**src/rtl/mavg_ctrl_pkg.sv**
```systemverilog
`default_nettype none
// ============================================================================
// Module : mavg_ctrl_pkg
// Desc   : Shared state type, mode codes and window helpers for the
//          moving-average stream controller.
// Rev    : 1.0  initial release
// ============================================================================
package mavg_ctrl_pkg;

    typedef enum logic [1:0] {
        ST_IDLE  = 2'd0,
        ST_RUN   = 2'd1,
        ST_DRAIN = 2'd2
    } ctrl_state_e;

    localparam logic [2:0] MODE_PASS      = 3'b000;
    localparam logic [2:0] MODE_AVG2      = 3'b001;
    localparam logic [2:0] MODE_AVG3      = 3'b010;
    localparam logic [2:0] MODE_AVG4      = 3'b011;
    localparam logic [2:0] MODE_AVG16     = 3'b100;
    localparam logic [2:0] MODE_AVG16_ALT = 3'b101;

    localparam int BUF_DEPTH = 2;
    localparam int WARM_W    = 4;

    function automatic logic [4:0] win_len(input logic [2:0] mode);
        logic [4:0] len;
        case (mode)
            MODE_PASS:                  len = 5'd1;
            MODE_AVG2:                  len = 5'd2;
            MODE_AVG3:                  len = 5'd3;
            MODE_AVG4:                  len = 5'd4;
            MODE_AVG16, MODE_AVG16_ALT: len = 5'd16;
            default:                    len = 5'd1;
        endcase
        return len;
    endfunction

    // Number of results to throw away before the window is fully populated.
    function automatic logic [WARM_W-1:0] warm_init(input logic [2:0] mode);
        logic [4:0] cnt;
        cnt = win_len(mode) - 5'd1;
        return cnt[WARM_W-1:0];
    endfunction

endpackage
`default_nettype wire

```
**src/rtl/mavg_out_buf.sv**
```systemverilog
`default_nettype none
// ============================================================================
// Module : mavg_out_buf
// Desc   : Two-entry valid/ready result FIFO; reports free entries so the
//          issuer can reserve space before a sample is sent to the engine.
// Rev    : 1.0  initial release
// ============================================================================
module mavg_out_buf
#(
    parameter int DATA_WIDTH = 16,
    parameter int DEPTH      = 2
) (
    input  logic                  clk,
    input  logic                  rst_n,
    input  logic                  push_i,
    input  logic [DATA_WIDTH-1:0] push_data_i,
    output logic                  m_valid_o,
    input  logic                  m_ready_i,
    output logic [DATA_WIDTH-1:0] m_data_o,
    output logic [1:0]            free_entries_o,
    output logic                  empty_o
);
    import mavg_ctrl_pkg::*;

    logic [DATA_WIDTH-1:0] mem_q [2];
    logic                  wr_ptr_q;
    logic                  rd_ptr_q;
    logic [1:0]            count_q;
    logic [1:0]            count_d;
    logic                  pop;

    assign empty_o        = (count_q == 2'd0);
    assign m_valid_o      = !empty_o;
    assign m_data_o       = mem_q[rd_ptr_q];
    assign free_entries_o = 2'(DEPTH) - count_q;
    assign pop            = m_valid_o && m_ready_i;

    always_comb begin
        count_d = count_q;
        case ({push_i, pop})
            2'b10:   count_d = count_q + 2'd1;
            2'b01:   count_d = count_q - 2'd1;
            default: count_d = count_q;
        endcase
    end

    always_ff @(posedge clk) begin
        if (!rst_n) begin
            mem_q[0] <= '0;
            mem_q[1] <= '0;
            wr_ptr_q <= 1'b0;
            rd_ptr_q <= 1'b0;
            count_q  <= 2'd0;
        end else begin
            if (push_i) begin
                mem_q[wr_ptr_q] <= push_data_i;
                wr_ptr_q        <= ~wr_ptr_q;
            end
            if (pop) begin
                rd_ptr_q <= ~rd_ptr_q;
            end
            count_q <= count_d;
        end
    end

endmodule
`default_nettype wire

```
**src/rtl/mavg_stream_ctrl.sv**
```systemverilog
`default_nettype none
// ============================================================================
// Module : mavg_stream_ctrl
// Desc   : Sequencer between a valid/ready sample stream and the moving-average
//          engine: issues strobes, applies config at safe points, discards
//          warm-up results and buffers outputs. Optional statistics counters
//          are compiled in with MAVG_STREAM_CTRL_STATS_EN.
// Rev    : 1.0  initial release
// ============================================================================
module mavg_stream_ctrl
#(
    parameter int DATA_WIDTH = 16,
    parameter int BUF_DEPTH  = mavg_ctrl_pkg::BUF_DEPTH
) (
    input  logic                  clk,
    input  logic                  rst_n,
    input  logic                  s_valid,
    output logic                  s_ready,
    input  logic [DATA_WIDTH-1:0] s_data,
    input  logic                  cfg_valid,
    output logic                  cfg_ready,
    input  logic [2:0]            cfg_mode,
    input  logic                  cfg_refresh_mode,
    input  logic                  cfg_flush,
    output logic                  m_valid,
    input  logic                  m_ready,
    output logic [DATA_WIDTH-1:0] m_data,
    output logic                  eng_enable,
    output logic                  eng_data_refresh,
    output logic [DATA_WIDTH-1:0] eng_din,
    output logic [2:0]            eng_mode,
    output logic                  eng_output_refresh_mode,
    input  logic [DATA_WIDTH-1:0] eng_dout,
    input  logic                  eng_output_pulse,
    output logic                  busy
`ifdef MAVG_STREAM_CTRL_STATS_EN
    ,
    output logic [31:0]           stat_samples,
    output logic [31:0]           stat_results,
    output logic [31:0]           stat_discards
`endif
);
    import mavg_ctrl_pkg::*;

    ctrl_state_e           state_q, state_d;
    logic [2:0]            mode_q, mode_d;
    logic                  orm_q, orm_d;
    logic [WARM_W-1:0]     warm_q, warm_d;
    logic                  refresh_q, refresh_d;
    logic [DATA_WIDTH-1:0] din_q, din_d;
    logic                  inflight_q;

    logic [1:0]            free_entries;
    logic                  buf_empty;
    logic                  has_credit;
    logic                  push;

    // A slot is reserved for every sample still in the engine pipeline, both
    // the one being strobed now and the one whose result is due this cycle.
    assign has_credit = {1'b0, free_entries} >
                        ({2'b00, inflight_q} + {2'b00, refresh_q});

    always_comb begin
        state_d   = state_q;
        mode_d    = mode_q;
        orm_d     = orm_q;
        warm_d    = warm_q;
        refresh_d = 1'b0;
        din_d     = din_q;
        s_ready   = 1'b0;
        cfg_ready = 1'b0;
        push      = 1'b0;

        if (inflight_q) begin
            if (warm_q != '0) begin
                warm_d = warm_q - 1'b1;
            end else if (eng_output_pulse) begin
                push = 1'b1;
            end
        end

        case (state_q)
            ST_IDLE: begin
                cfg_ready = 1'b1;
                if (cfg_valid) begin
                    mode_d  = cfg_mode;
                    orm_d   = cfg_refresh_mode;
                    warm_d  = warm_init(cfg_mode);
                    state_d = ST_RUN;
                end
            end
            ST_RUN: begin
                s_ready = !cfg_valid && has_credit;
                if (cfg_valid) begin
                    state_d = ST_DRAIN;
                end else if (s_valid && has_credit) begin
                    refresh_d = 1'b1;
                    din_d     = s_data;
                end
            end
            ST_DRAIN: begin
                cfg_ready = !inflight_q;
                if (cfg_valid && !inflight_q) begin
                    mode_d = cfg_mode;
                    orm_d  = cfg_refresh_mode;
                    if (cfg_flush) begin
                        warm_d = warm_init(cfg_mode);
                    end
                    state_d = ST_RUN;
                end
            end
            default: begin
                state_d = ST_IDLE;
            end
        endcase
    end

    always_ff @(posedge clk) begin
        if (!rst_n) begin
            state_q    <= ST_IDLE;
            mode_q     <= 3'b000;
            orm_q      <= 1'b0;
            warm_q     <= '0;
            refresh_q  <= 1'b0;
            din_q      <= '0;
            inflight_q <= 1'b0;
        end else begin
            state_q    <= state_d;
            mode_q     <= mode_d;
            orm_q      <= orm_d;
            warm_q     <= warm_d;
            refresh_q  <= refresh_d;
            din_q      <= din_d;
            inflight_q <= refresh_q;
        end
    end

    mavg_out_buf #(
        .DATA_WIDTH (DATA_WIDTH),
        .DEPTH      (BUF_DEPTH)
    ) u_out_buf (
        .clk            (clk),
        .rst_n          (rst_n),
        .push_i         (push),
        .push_data_i    (eng_dout),
        .m_valid_o      (m_valid),
        .m_ready_i      (m_ready),
        .m_data_o       (m_data),
        .free_entries_o (free_entries),
        .empty_o        (buf_empty)
    );

    assign eng_enable              = (state_q != ST_IDLE);
    assign eng_data_refresh        = refresh_q;
    assign eng_din                 = din_q;
    assign eng_mode                = mode_q;
    assign eng_output_refresh_mode = orm_q;
    assign busy                    = (state_q != ST_IDLE) || inflight_q || !buf_empty;

`ifdef MAVG_STREAM_CTRL_STATS_EN
    logic        stat_clr;
    logic [31:0] stat_samples_q;
    logic [31:0] stat_results_q;
    logic [31:0] stat_discards_q;

    assign stat_clr = cfg_valid && cfg_ready && cfg_flush;

    always_ff @(posedge clk) begin
        if (!rst_n || stat_clr) begin
            stat_samples_q  <= '0;
            stat_results_q  <= '0;
            stat_discards_q <= '0;
        end else begin
            if (refresh_q && (stat_samples_q != '1)) begin
                stat_samples_q <= stat_samples_q + 32'd1;
            end
            if (push && (stat_results_q != '1)) begin
                stat_results_q <= stat_results_q + 32'd1;
            end
            if (inflight_q && !push && (stat_discards_q != '1)) begin
                stat_discards_q <= stat_discards_q + 32'd1;
            end
        end
    end

    assign stat_samples  = stat_samples_q;
    assign stat_results  = stat_results_q;
    assign stat_discards = stat_discards_q;
`endif

endmodule
`default_nettype wire

```
**config.mk**
```make
export PLATFORM = ihp-sg13g2
export DESIGN_NAME = mavg_stream_ctrl
export DESIGN_NICKNAME = d
export VERILOG_FILES = /design/src/rtl/mavg_ctrl_pkg.sv /design/src/rtl/mavg_out_buf.sv /design/src/rtl/mavg_stream_ctrl.sv
export SDC_FILE = /design/constraint.sdc
export NUM_CORES = 1
export LEC_CHECK = 0
export BUFFER_PORTS_ARGS = -buffer_cell sg13g2_buf_4
export CORE_UTILIZATION = 40
export CTS_BUF_LIST = sg13g2_buf_4 sg13g2_buf_8
export CTS_CLUSTER_DIAMETER = 80
export DETAILED_ROUTE_END_ITERATION = 10
export HOLD_SLACK_MARGIN = 0.02
export MAX_ROUTING_LAYER = Metal4
export PLACE_DENSITY = 0.7
export SYNTH_ARGS = -nofsm -noshare
export SYNTH_HDL_FRONTEND = slang
export SYNTH_HIERARCHICAL = 1
export SYNTH_SLANG_ARGS = --single-unit
```
**constraint.sdc**
```tcl
create_clock -name clk -period 2.75 [get_ports clk]
set_input_delay 0.4125 -clock clk [delete_from_list [all_inputs] [get_ports clk]]
set_output_delay 0.4125 -clock clk [all_outputs]
set_load 0.005 [all_outputs]
```
==> results of run 1 <==
-- critical path, delay by kind of cell (launching register included) --
kind | cells | cell delay (ns)
simple gates | 4 | 1.08
buf+inv | 1 | 0.24
mux | 1 | 0.18
flops | 1 | 0.25
-- how the worst min path moves through the flow --
stage,start,end,slack [ns]
2_1_floorplan,u_out_buf/mem_q[1][0]$_SDFFCE_PN0P_,u_out_buf/mem_q[1][0]$_SDFFCE_PN0P_,0.28
3_3_place_gp,u_out_buf/mem_q[1][14]$_SDFFCE_PN0P_,u_out_buf/mem_q[1][14]$_SDFFCE_PN0P_,0.29
3_5_place_dp,u_out_buf/mem_q[1][10]$_SDFFCE_PN0P_,u_out_buf/mem_q[1][10]$_SDFFCE_PN0P_,0.29
4_1_cts,eng_dout[14],u_out_buf/mem_q[1][14]$_SDFFCE_PN0P_,0.24
5_1_grt,eng_dout[10],u_out_buf/mem_q[1][10]$_SDFFCE_PN0P_,0.23
6_report,eng_dout[4],u_out_buf/mem_q[1][4]$_SDFFCE_PN0P_,0.26
-- synth_stat cells --
master,number
a21o_1,1
a21oi_1,24
a21oi_2,2
a221oi_1,1
a22oi_1,1
and2_1,55
and4_1,1
buf_1,9
buf_16,1
buf_2,7
buf_8,3
dfrbpq_1,65
inv_1,10
mux2_1,48
mux2_2,6
nand2_1,20
nand2b_1,5
nand2b_2,2
nand3_1,17
nand3b_1,2
nor2_1,10
nor2b_1,4
nor2b_2,1
nor3_1,3
nor4_1,1
nor4_2,1
o21ai_1,5
or2_1,4
or4_1,1
tiehi,2
xnor2_1,2
xor2_1,1
-- logic make-up (layout without fill, tap and decap cells) --
group	count (synthesis)	in the layout	synth area share, %
and+or+nand+nor	127	127	19.1
DFF	65	65	53.0
muxes	54	54	16.5
AOI/OAI and AO/OA	34	34	5.50
buffers and inverters	30	148	4.98
xor gates and xnor gates	3	3	0.725
other	2	65	0.242
-- cell type report --
cell class,instances,area share (%)
sequential,65,39.4
multi-input combinational,218,31.1
timing repair buffer,106,17.1
tie,65,5.84
clock buffer,17,4.86
clock inverter,15,1.01
inverter,10,0.674
-- registers in the layout, indices dropped and copies added, names as in the netlist, named ones only --
name	count
eng_data_refresh	1
eng_din	16
eng_mode	3
eng_output_refresh_mode	1
inflight_q	1
state_q	2
u_out_buf/count_q	2
u_out_buf/mem_q	32
u_out_buf/rd_ptr_q	1
u_out_buf/wr_ptr_q	1
warm_q	4
-- per-stage QoR --
step                      total power, mW  utilization [%]  setup slack [ns]  cell area, sq um  hold slack [ns]
final                                2.17             54.7             0.872              8070            0.259
after global placement               1.44             51.5             0.893              7600            0.287
after floorplan                      1.38                -              1.44              6460            0.275
after global routing                 2.25             54.7             0.682              8070            0.234
after detailed placement             1.44             51.5             0.832              7600            0.293
after CTS                            2.19             54.7             0.889              8070            0.243
-- routing by layer --
metal	part of all wire [%]	vias to the layer above	global-route usage [%]	wire length [microns]
Metal3	45	21	10.3	5070
Metal1	-	1389	-	-
Metal4	0.73	0	0	82
Metal5	0	-	-	0
Metal2	54	1086	16.5	6040
-- report_power, final --
part	switching, mW	internal (mW)
clock	0.285	0.454
sequential	0.00737	1.30
combinational	0.0517	0.0700
==> qor.txt, run 1 <==
fin crit period -> 1.88 ns
Starting Density -> 40.7%
Max IR drop VDD -> 5.23 mV
worst path required time -> 2.97 ns
Critical Path End -> u_out_buf/mem_q[0][2]$_SDFFCE_PN0P_
CP Cell Sequence -> nand2b_1 > nor4_1 > nand2b_2 > buf_1 > mux2_1 > and2_1
register area -> 3180 sq um
Seq/Total Area, Yosys -> 53.0%
RSZ-0062 raised after global routing -> false
P_leak -> 470 nW
worst-skew pair later-pin latency -> 0.33 ns
Site Rows -> 32
Post-route DRC -> 0
Pre-Repair DR Iteration Count -> 4
Cell Pwr Density -> 268 nW/um^2
number of routed nets with antenna violations -> 0
Tot GR Track Use -> 9.06%
nets -> 526
RR Endpoint -> u_out_buf/mem_q[0][2]$_SDFFCE_PN0P_
Die Width -> 158 microns
Fillers -> 815
Worst R2R Path Depth -> 6
Syn Std Cell Area -> 6010 sq um
Core Region -> 14,700 sq um
Max-slew headroom -> 74.9%
clock-pin slew on the worst setup and hold paths -> 0.03 ns
Syn Inst Count -> 315
max cap viols -> 0
Hold Crit Depth -> 3
gpl congestion -> 0.653
crit-path max cell delay -> 0.55 ns
violated checks -> max-fanout violations
Well Taps -> 0
crit path max fanout -> 8
post-CTS setup buffers -> 0
Worst Tran Pin Value -> 0.628 ns
Die ar. -> 24,800 sq um
number of CTS-inserted buffers -> 17
slack of the worst reg-to-reg path -> 0.87 ns
Post-CTS Hold Buffers -> 0
post-synth cell types -> 32
antenna violations before repair -> 0
Synth area leaders -> dfrbpq_1 (53%), mux2_1 (14%), and2_1 (8.3%)
fmax -> 532 MHz
post-cts resize count -> 0
Post-Route Setup TNS -> 0 ns
vias per cell -> 5.03
status -> finished with violations
H-tree Lvls -> 4
Area Overhead vs Synth -> 34.4%
CP max stage cell -> nor4_1
crit path from -> inflight_q$_SDFF_PN0_
crit start category -> register
most frequent cells in the layout -> buf_4 (85), dfrbpq_1 (65), tiehi (65)
final setup fails -> 0
fin. max-slew vios -> 0
routed wire length -> 11,200 microns
ant diodes -> 0
Yosys top cell by area -> dfrbpq_1
Arrival @ worst endpoint -> 2.10 ns
number of global-route vias before repair -> 2,707
CTS tree -> done
Num Clock Sinks -> 65
most common cell after layout, fill and taps aside -> buf_4
max-fanout violation count -> 1
WL/cell -> 22.6 microns
via count -> 2,496
kind of critical path -> register to register
Yosys Warn Count -> 4
hold crit path type -> input pin to register
Final Cycle Share -> 68.3%
Worst R2R Start -> inflight_q$_SDFF_PN0_
Final Hold Viols -> 0
clk_skew -> 0.00364 ns
Top Ports -> 85
PortBufs -> 84
global-route wire length before repair -> 17,700 microns
pin count of the biggest net entering global routing -> 17
Seq cells post-synth -> 65
area of the multi-input gates -> 2510 sq um
DR iter-0 viols -> 84
Die Ht -> 158 microns
syn_area_per_cell -> 19.1 sq um
share of layout cells above drive strength 1 -> 22.8%
dpl cells -> 464
Longest Clk Path Bufs -> 2
Clock Tree Root -> buf_4
half-perimeter wire length after placement -> 8970 microns
Non-Filler Instances -> 496
GR Overflow Total -> 0
post-synth top area share -> 53.0%
Critical Path End Type -> register
(Power assumes the default switching activity.)
==> inputs of run 2 (changes only) <==
--- a/config.mk
+++ b/config.mk
@@ -12,7 +12,7 @@
 export DETAILED_ROUTE_END_ITERATION = 10
 export HOLD_SLACK_MARGIN = 0.02
 export MAX_ROUTING_LAYER = Metal4
-export PLACE_DENSITY = 0.7
+export PLACE_DENSITY = 0.72
 export SYNTH_ARGS = -nofsm -noshare
 export SYNTH_HDL_FRONTEND = slang
 export SYNTH_HIERARCHICAL = 1
==> constraint.sdc (replaced) <==
create_clock -name clk -period 1.6 [get_ports clk]
set_input_delay 0.24 -clock clk [delete_from_list [all_inputs] [get_ports clk]]
set_output_delay 0.24 -clock clk [all_outputs]
set_load 0.005 [all_outputs]
==> run 2 against run 1 <==
  * The run still ends with max-fanout violations unresolved
  * Count of clock-buffer cells in the layout stayed put
  * Global-route usage is 0.29 points lower
  * Wire length is 1.5% lower
  * Flip-flop and latch count stayed put
  * First-iteration DRC count is 6.0% lower
  * Non-clock buffer count is 4 higher
  * Via count is 1.4% lower
  * Critical endpoint is now eng_din[15]$_SDFFE_PN0P_
==> qor.txt, run 2 (synthesis results as in run 1) <==
status -> finished with violations
violated checks -> max-fanout violations
RSZ-0062 raised after global routing -> false
H-tree Lvls -> 4
Max IR drop VDD -> 5.11 mV
Well Taps -> 0
max-fanout violation count -> 1
CTS tree -> done
PortBufs -> 84
antenna violations before repair -> 0
crit path max fanout -> 7
Final Hold Viols -> 0
GR Overflow Total -> 0
Largest register FFs -> 32
post-CTS setup buffers -> 0
Max-slew headroom -> 82.3%
Longest Clk Path Bufs -> 2
most flop-heavy register -> u_out_buf/mem_q
nets -> 530
slack of the critical path -> 0.159 ns
Cell Pwr Density -> 457 nW/um^2
Clock Tree Root -> buf_4
worst path required time -> 1.82 ns
Die ar. -> 24,800 sq um
Site Rows -> 32
number of global-route vias before repair -> 2,761
clock-pin slew on the worst setup and hold paths -> 0.03 ns
Post-CTS Hold Buffers -> 0
Final Cycle Share -> 90.1%
global-route wire length before repair -> 17,400 microns
dpl ws -> 0.131 ns
Core Region -> 14,700 sq um
fin. max-slew vios -> 0
half-perimeter wire length after placement -> 9040 microns
pin count of the biggest net entering global routing -> 17
Post-Route Setup TNS -> 0 ns
gpl congestion -> 0.647
worst hold slack -> 0.0868 ns
most frequent cells in the layout -> buf_4 (85), dfrbpq_1 (65), tiehi (65)
Final Power -> 3.71 mW
vias per cell -> 4.92
final setup fails -> 0
worst-skew pair later-pin latency -> 0.33 ns
Die Ht -> 158 microns
Num Clock Sinks -> 65
Tot GR Track Use -> 8.77%
crit start category -> register
post-cts resize count -> 0
WL/cell -> 22.0 microns
max cap viols -> 0
clk_skew -> 0.00261 ns
P_leak -> 466 nW
most common cell after layout, fill and taps aside -> buf_4
number of CTS-inserted buffers -> 17
Critical Path End Type -> register
share of layout cells above drive strength 1 -> 23.8%
Top Ports -> 85
Area Overhead vs Synth -> 35.4%
hold crit path type -> input pin to register
DR iter-0 viols -> 79
Post-route DRC -> 0
fin crit period -> 1.44 ns
routed wire length -> 11,000 microns
kind of critical path -> register to register
fmax -> 694 MHz
number of routed nets with antenna violations -> 0
Worst Tran Pin Value -> 0.443 ns
ant diodes -> 0
Starting Density -> 40.7%
Arrival @ worst endpoint -> 1.66 ns
via count -> 2,462
Die Width -> 158 microns
Pre-Repair DR Iteration Count -> 4
-- run 2: final cells by class --
class / count / area (sq um)
fillers: 818 / 6620
clock buffers: 17 / 392
repair buffers: 110 / 1430
clock inverters: 15 / 81.6
inverters: 10 / 54.4
multi-input cells: 218 / 2520
tie cells: 65 / 472
flip-flops and latches: 65 / 3180
-- run 2: routing by layer --
metal	track usage [%]	share of wire [%]	wire, microns	vias to the layer above
Metal5	-	0	0	-
Metal3	10.7	46	5070	21
Metal2	15.1	53	5820	1044
Metal1	-	-	-	1397
Metal4	0	1.1	126	0
-- run 2: worst paths after layout --
check / start / endpoint / slack, ns / cells after the start
setup / recovery: u_out_buf/count_q[0]$_SDFFE_PN0P_ / eng_din[15]$_SDFFE_PN0P_ / 0.16 / 5
hold / removal: eng_dout[3] / u_out_buf/mem_q[1][3]$_SDFFCE_PN0P_ / 0.09 / 3
setup reg to reg: u_out_buf/count_q[0]$_SDFFE_PN0P_ / eng_din[15]$_SDFFE_PN0P_ / 0.16 / 5
hold reg to reg: u_out_buf/mem_q[1][3]$_SDFFCE_PN0P_ / u_out_buf/mem_q[1][3]$_SDFFCE_PN0P_ / 0.30 / 2
-- run 2: critical path, cell delays in order, from the launching register on --
cell	delay, ns
dfrbpq_1	0.25
xnor2_1	0.17
a21oi_2	0.10
nor4_2	0.41
buf_1	0.22
mux2_1	0.18
-- run 2: metrics by stage --
stage               instances  cell area [sq um]  util [%]
global route              500               8130      55.1
finish                    500               8130      55.1
CTS                       500               8120      55.1
floorplan                 378               6460         -
detailed placement        468               7650      51.9
global placement          468               7650      51.9
-- run 2: report_power, final --
part           total [mW]  switching (mW)  internal (mW)
clock                1.26           0.475          0.780
sequential           2.24          0.0128           2.23
combinational       0.213          0.0896          0.123
==> inputs of run 3 (changes only) <==
--- a/config.mk
+++ b/config.mk
@@ -8,11 +8,12 @@
 export BUFFER_PORTS_ARGS = -buffer_cell sg13g2_buf_4
 export CORE_UTILIZATION = 40
 export CTS_BUF_LIST = sg13g2_buf_4 sg13g2_buf_8
-export CTS_CLUSTER_DIAMETER = 80
+export CTS_CLUSTER_DIAMETER = 30
 export DETAILED_ROUTE_END_ITERATION = 10
 export HOLD_SLACK_MARGIN = 0.02
 export MAX_ROUTING_LAYER = Metal4
 export PLACE_DENSITY = 0.72
+export REMOVE_ABC_BUFFERS = 1
 export SYNTH_ARGS = -nofsm -noshare
 export SYNTH_HDL_FRONTEND = slang
 export SYNTH_HIERARCHICAL = 1
==> run 3 against run 2 <==
  * The run still ends with max-fanout violations unresolved
  * Fmax rose by 1.5%
  * Non-clock buffer count rose by 1
  * First-iteration DRC count increased by 39%
  * Clock power hardly changed
  * Critical endpoint is now u_out_buf/mem_q[1][13]$_SDFFCE_PN0P_
  * Cell count grew 0.20%
  * Wire length down 1.4%
  * Via count rose by 1.7%
  * Power is essentially flat
==> qor.txt, run 3 (synthesis results as in run 1) <==
status -> finished with violations
violated checks -> max-fanout violations
Clock Tree Root -> buf_4
design area -> 8110 sq um
Metal4 WL -> 105 microns
fin. max-slew vios -> 0
Well Taps -> 0
Post-CTS Hold Buffers -> 0
gpl congestion -> 0.637
Metal3 WL -> 4510 microns
most frequent cells in the layout -> buf_4 (85), dfrbpq_1 (65), tiehi (65)
routed wire length -> 10,900 microns
Num Clock Sinks -> 65
Area Overhead vs Synth -> 35.1%
area of the multi-input gates -> 2510 sq um
H-tree Lvls -> 4
nets -> 531
Die Width -> 158 microns
Site Rows -> 32
Max IR drop VDD -> 5.53 mV
crit path max fanout -> 8
Final Hold Viols -> 0
crit start category -> register
Arrival @ worst endpoint -> 1.63 ns
Critical Path End Type -> register
max cap viols -> 0
most common cell after layout, fill and taps aside -> buf_4
Post-route DRC -> 0
post-cts resize count -> 0
hold crit path type -> input pin to register
worst-skew pair later-pin latency -> 0.34 ns
Top Ports -> 85
DR iter-0 viols -> 110
Fillers -> 826
Placed Area -> 7640 sq um
CP max stage cell -> nor4_1
WL/cell -> 21.7 microns
Largest register FFs -> 32
Die ar. -> 24,800 sq um
PortBufs -> 84
post-CTS setup buffers -> 0
via count -> 2,504
final setup fails -> 0
Die Ht -> 158 microns
CTS tree -> done
Core Region -> 14,700 sq um
most flop-heavy register -> u_out_buf/mem_q
clk_skew -> 0.00689 ns
fin crit period -> 1.42 ns
pin count of the biggest net entering global routing -> 17
CP Cell Sequence -> nand2b_1 > nor4_1 > buf_1 > buf_1 > nand3_1 > a21oi_1
Tot GR Track Use -> 8.89%
crit-path leading delay family -> simple AND/OR/NAND/NOR gates
register area -> 3180 sq um
Worst Tran Pin Value -> 0.367 ns
share of layout cells above drive strength 1 -> 23.2%
Max-slew headroom -> 85.4%
number of global-route vias before repair -> 2,780
kind of critical path -> register to register
most frequent CP cell -> buf_1
worst path required time -> 1.81 ns
Longest Clk Path Bufs -> 2
Metal2 WL -> 6250 microns
clock-pin slew on the worst setup and hold paths -> 0.03 ns
Cell Pwr Density -> 458 nW/um^2
RSZ-0062 raised after global routing -> false
crit-path max cell delay -> 0.33 ns
global-route wire length before repair -> 17,600 microns
fmax -> 705 MHz
CP bufs+invs -> 2
number of routed nets with antenna violations -> 0
number of CTS-inserted buffers -> 17
Pre-Repair DR Iteration Count -> 4
GR Overflow Total -> 0
Final Cycle Share -> 88.7%
antenna violations before repair -> 0
P_leak -> 462 nW
ant diodes -> 0
max-fanout violation count -> 1
Starting Density -> 40.7%
half-perimeter wire length after placement -> 8660 microns
worst hold slack -> 0.0865 ns
vias per cell -> 5.00
[run 3: cell count changes in the layout (fill, tap and decap cells not counted), sizes merged]
cell / previous run / this run
buf: 127 / 128
[run 3: worst register-to-register path: stages, from the launching register on]
cell,delay [ns]
dfrbpq_1,0.23
nand2b_1,0.10
nor4_1,0.33
buf_1,0.21
buf_1,0.19
nand3_1,0.14
a21oi_1,0.09
[run 3: layout make-up]
type,count,share of cell area [%]
flip-flops and latches,65,39.2
multi-input cells,218,30.9
repair buffers,111,17.5
tie cells,65,5.81
clock buffers,17,4.83
clock inverters,15,1.01
inverters,10,0.671
[run 3: path summary, 6_finish.rpt]
path | startpoint | endpoint | slack, ns | cells past startpoint
max | inflight_q$_SDFF_PN0_ | u_out_buf/mem_q[1][13]$_SDFFCE_PN0P_ | 0.18 | 6
min | eng_dout[12] | u_out_buf/mem_q[1][12]$_SDFFCE_PN0P_ | 0.09 | 3
max reg2reg | inflight_q$_SDFF_PN0_ | u_out_buf/mem_q[1][13]$_SDFFCE_PN0P_ | 0.18 | 6
min reg2reg | u_out_buf/mem_q[1][3]$_SDFFCE_PN0P_ | u_out_buf/mem_q[1][3]$_SDFFCE_PN0P_ | 0.30 | 2
[run 3: power by group]
part / switching (mW) / internal (mW)
registers: 0.0124 / 2.23
logic: 0.0871 / 0.122
clock network: 0.480 / 0.781
total: 0.580 / 3.13
[run 3: metrics by stage]
step	setup WS [ns]	power, mW	utilization (%)	setup TNS [ns]	std cells
after floorplan	-0.673	2.35	-	-20.49	358
after global placement	0.208	2.47	51.8	0	469
after detailed placement	0.145	2.48	51.8	0	469
after CTS	0.154	3.74	55.0	0	501
after global routing	0.0289	3.85	55.0	0	501
final	0.181	3.71	55.0	0	501
[run 3: layer usage]
metal,global-route usage (%),part of all wire (%),vias up
Metal5,-,0,-
Metal4,0,0.97,0
Metal3,9.69,42,32
Metal2,16.8,58,1065
Metal1,-,-,1407
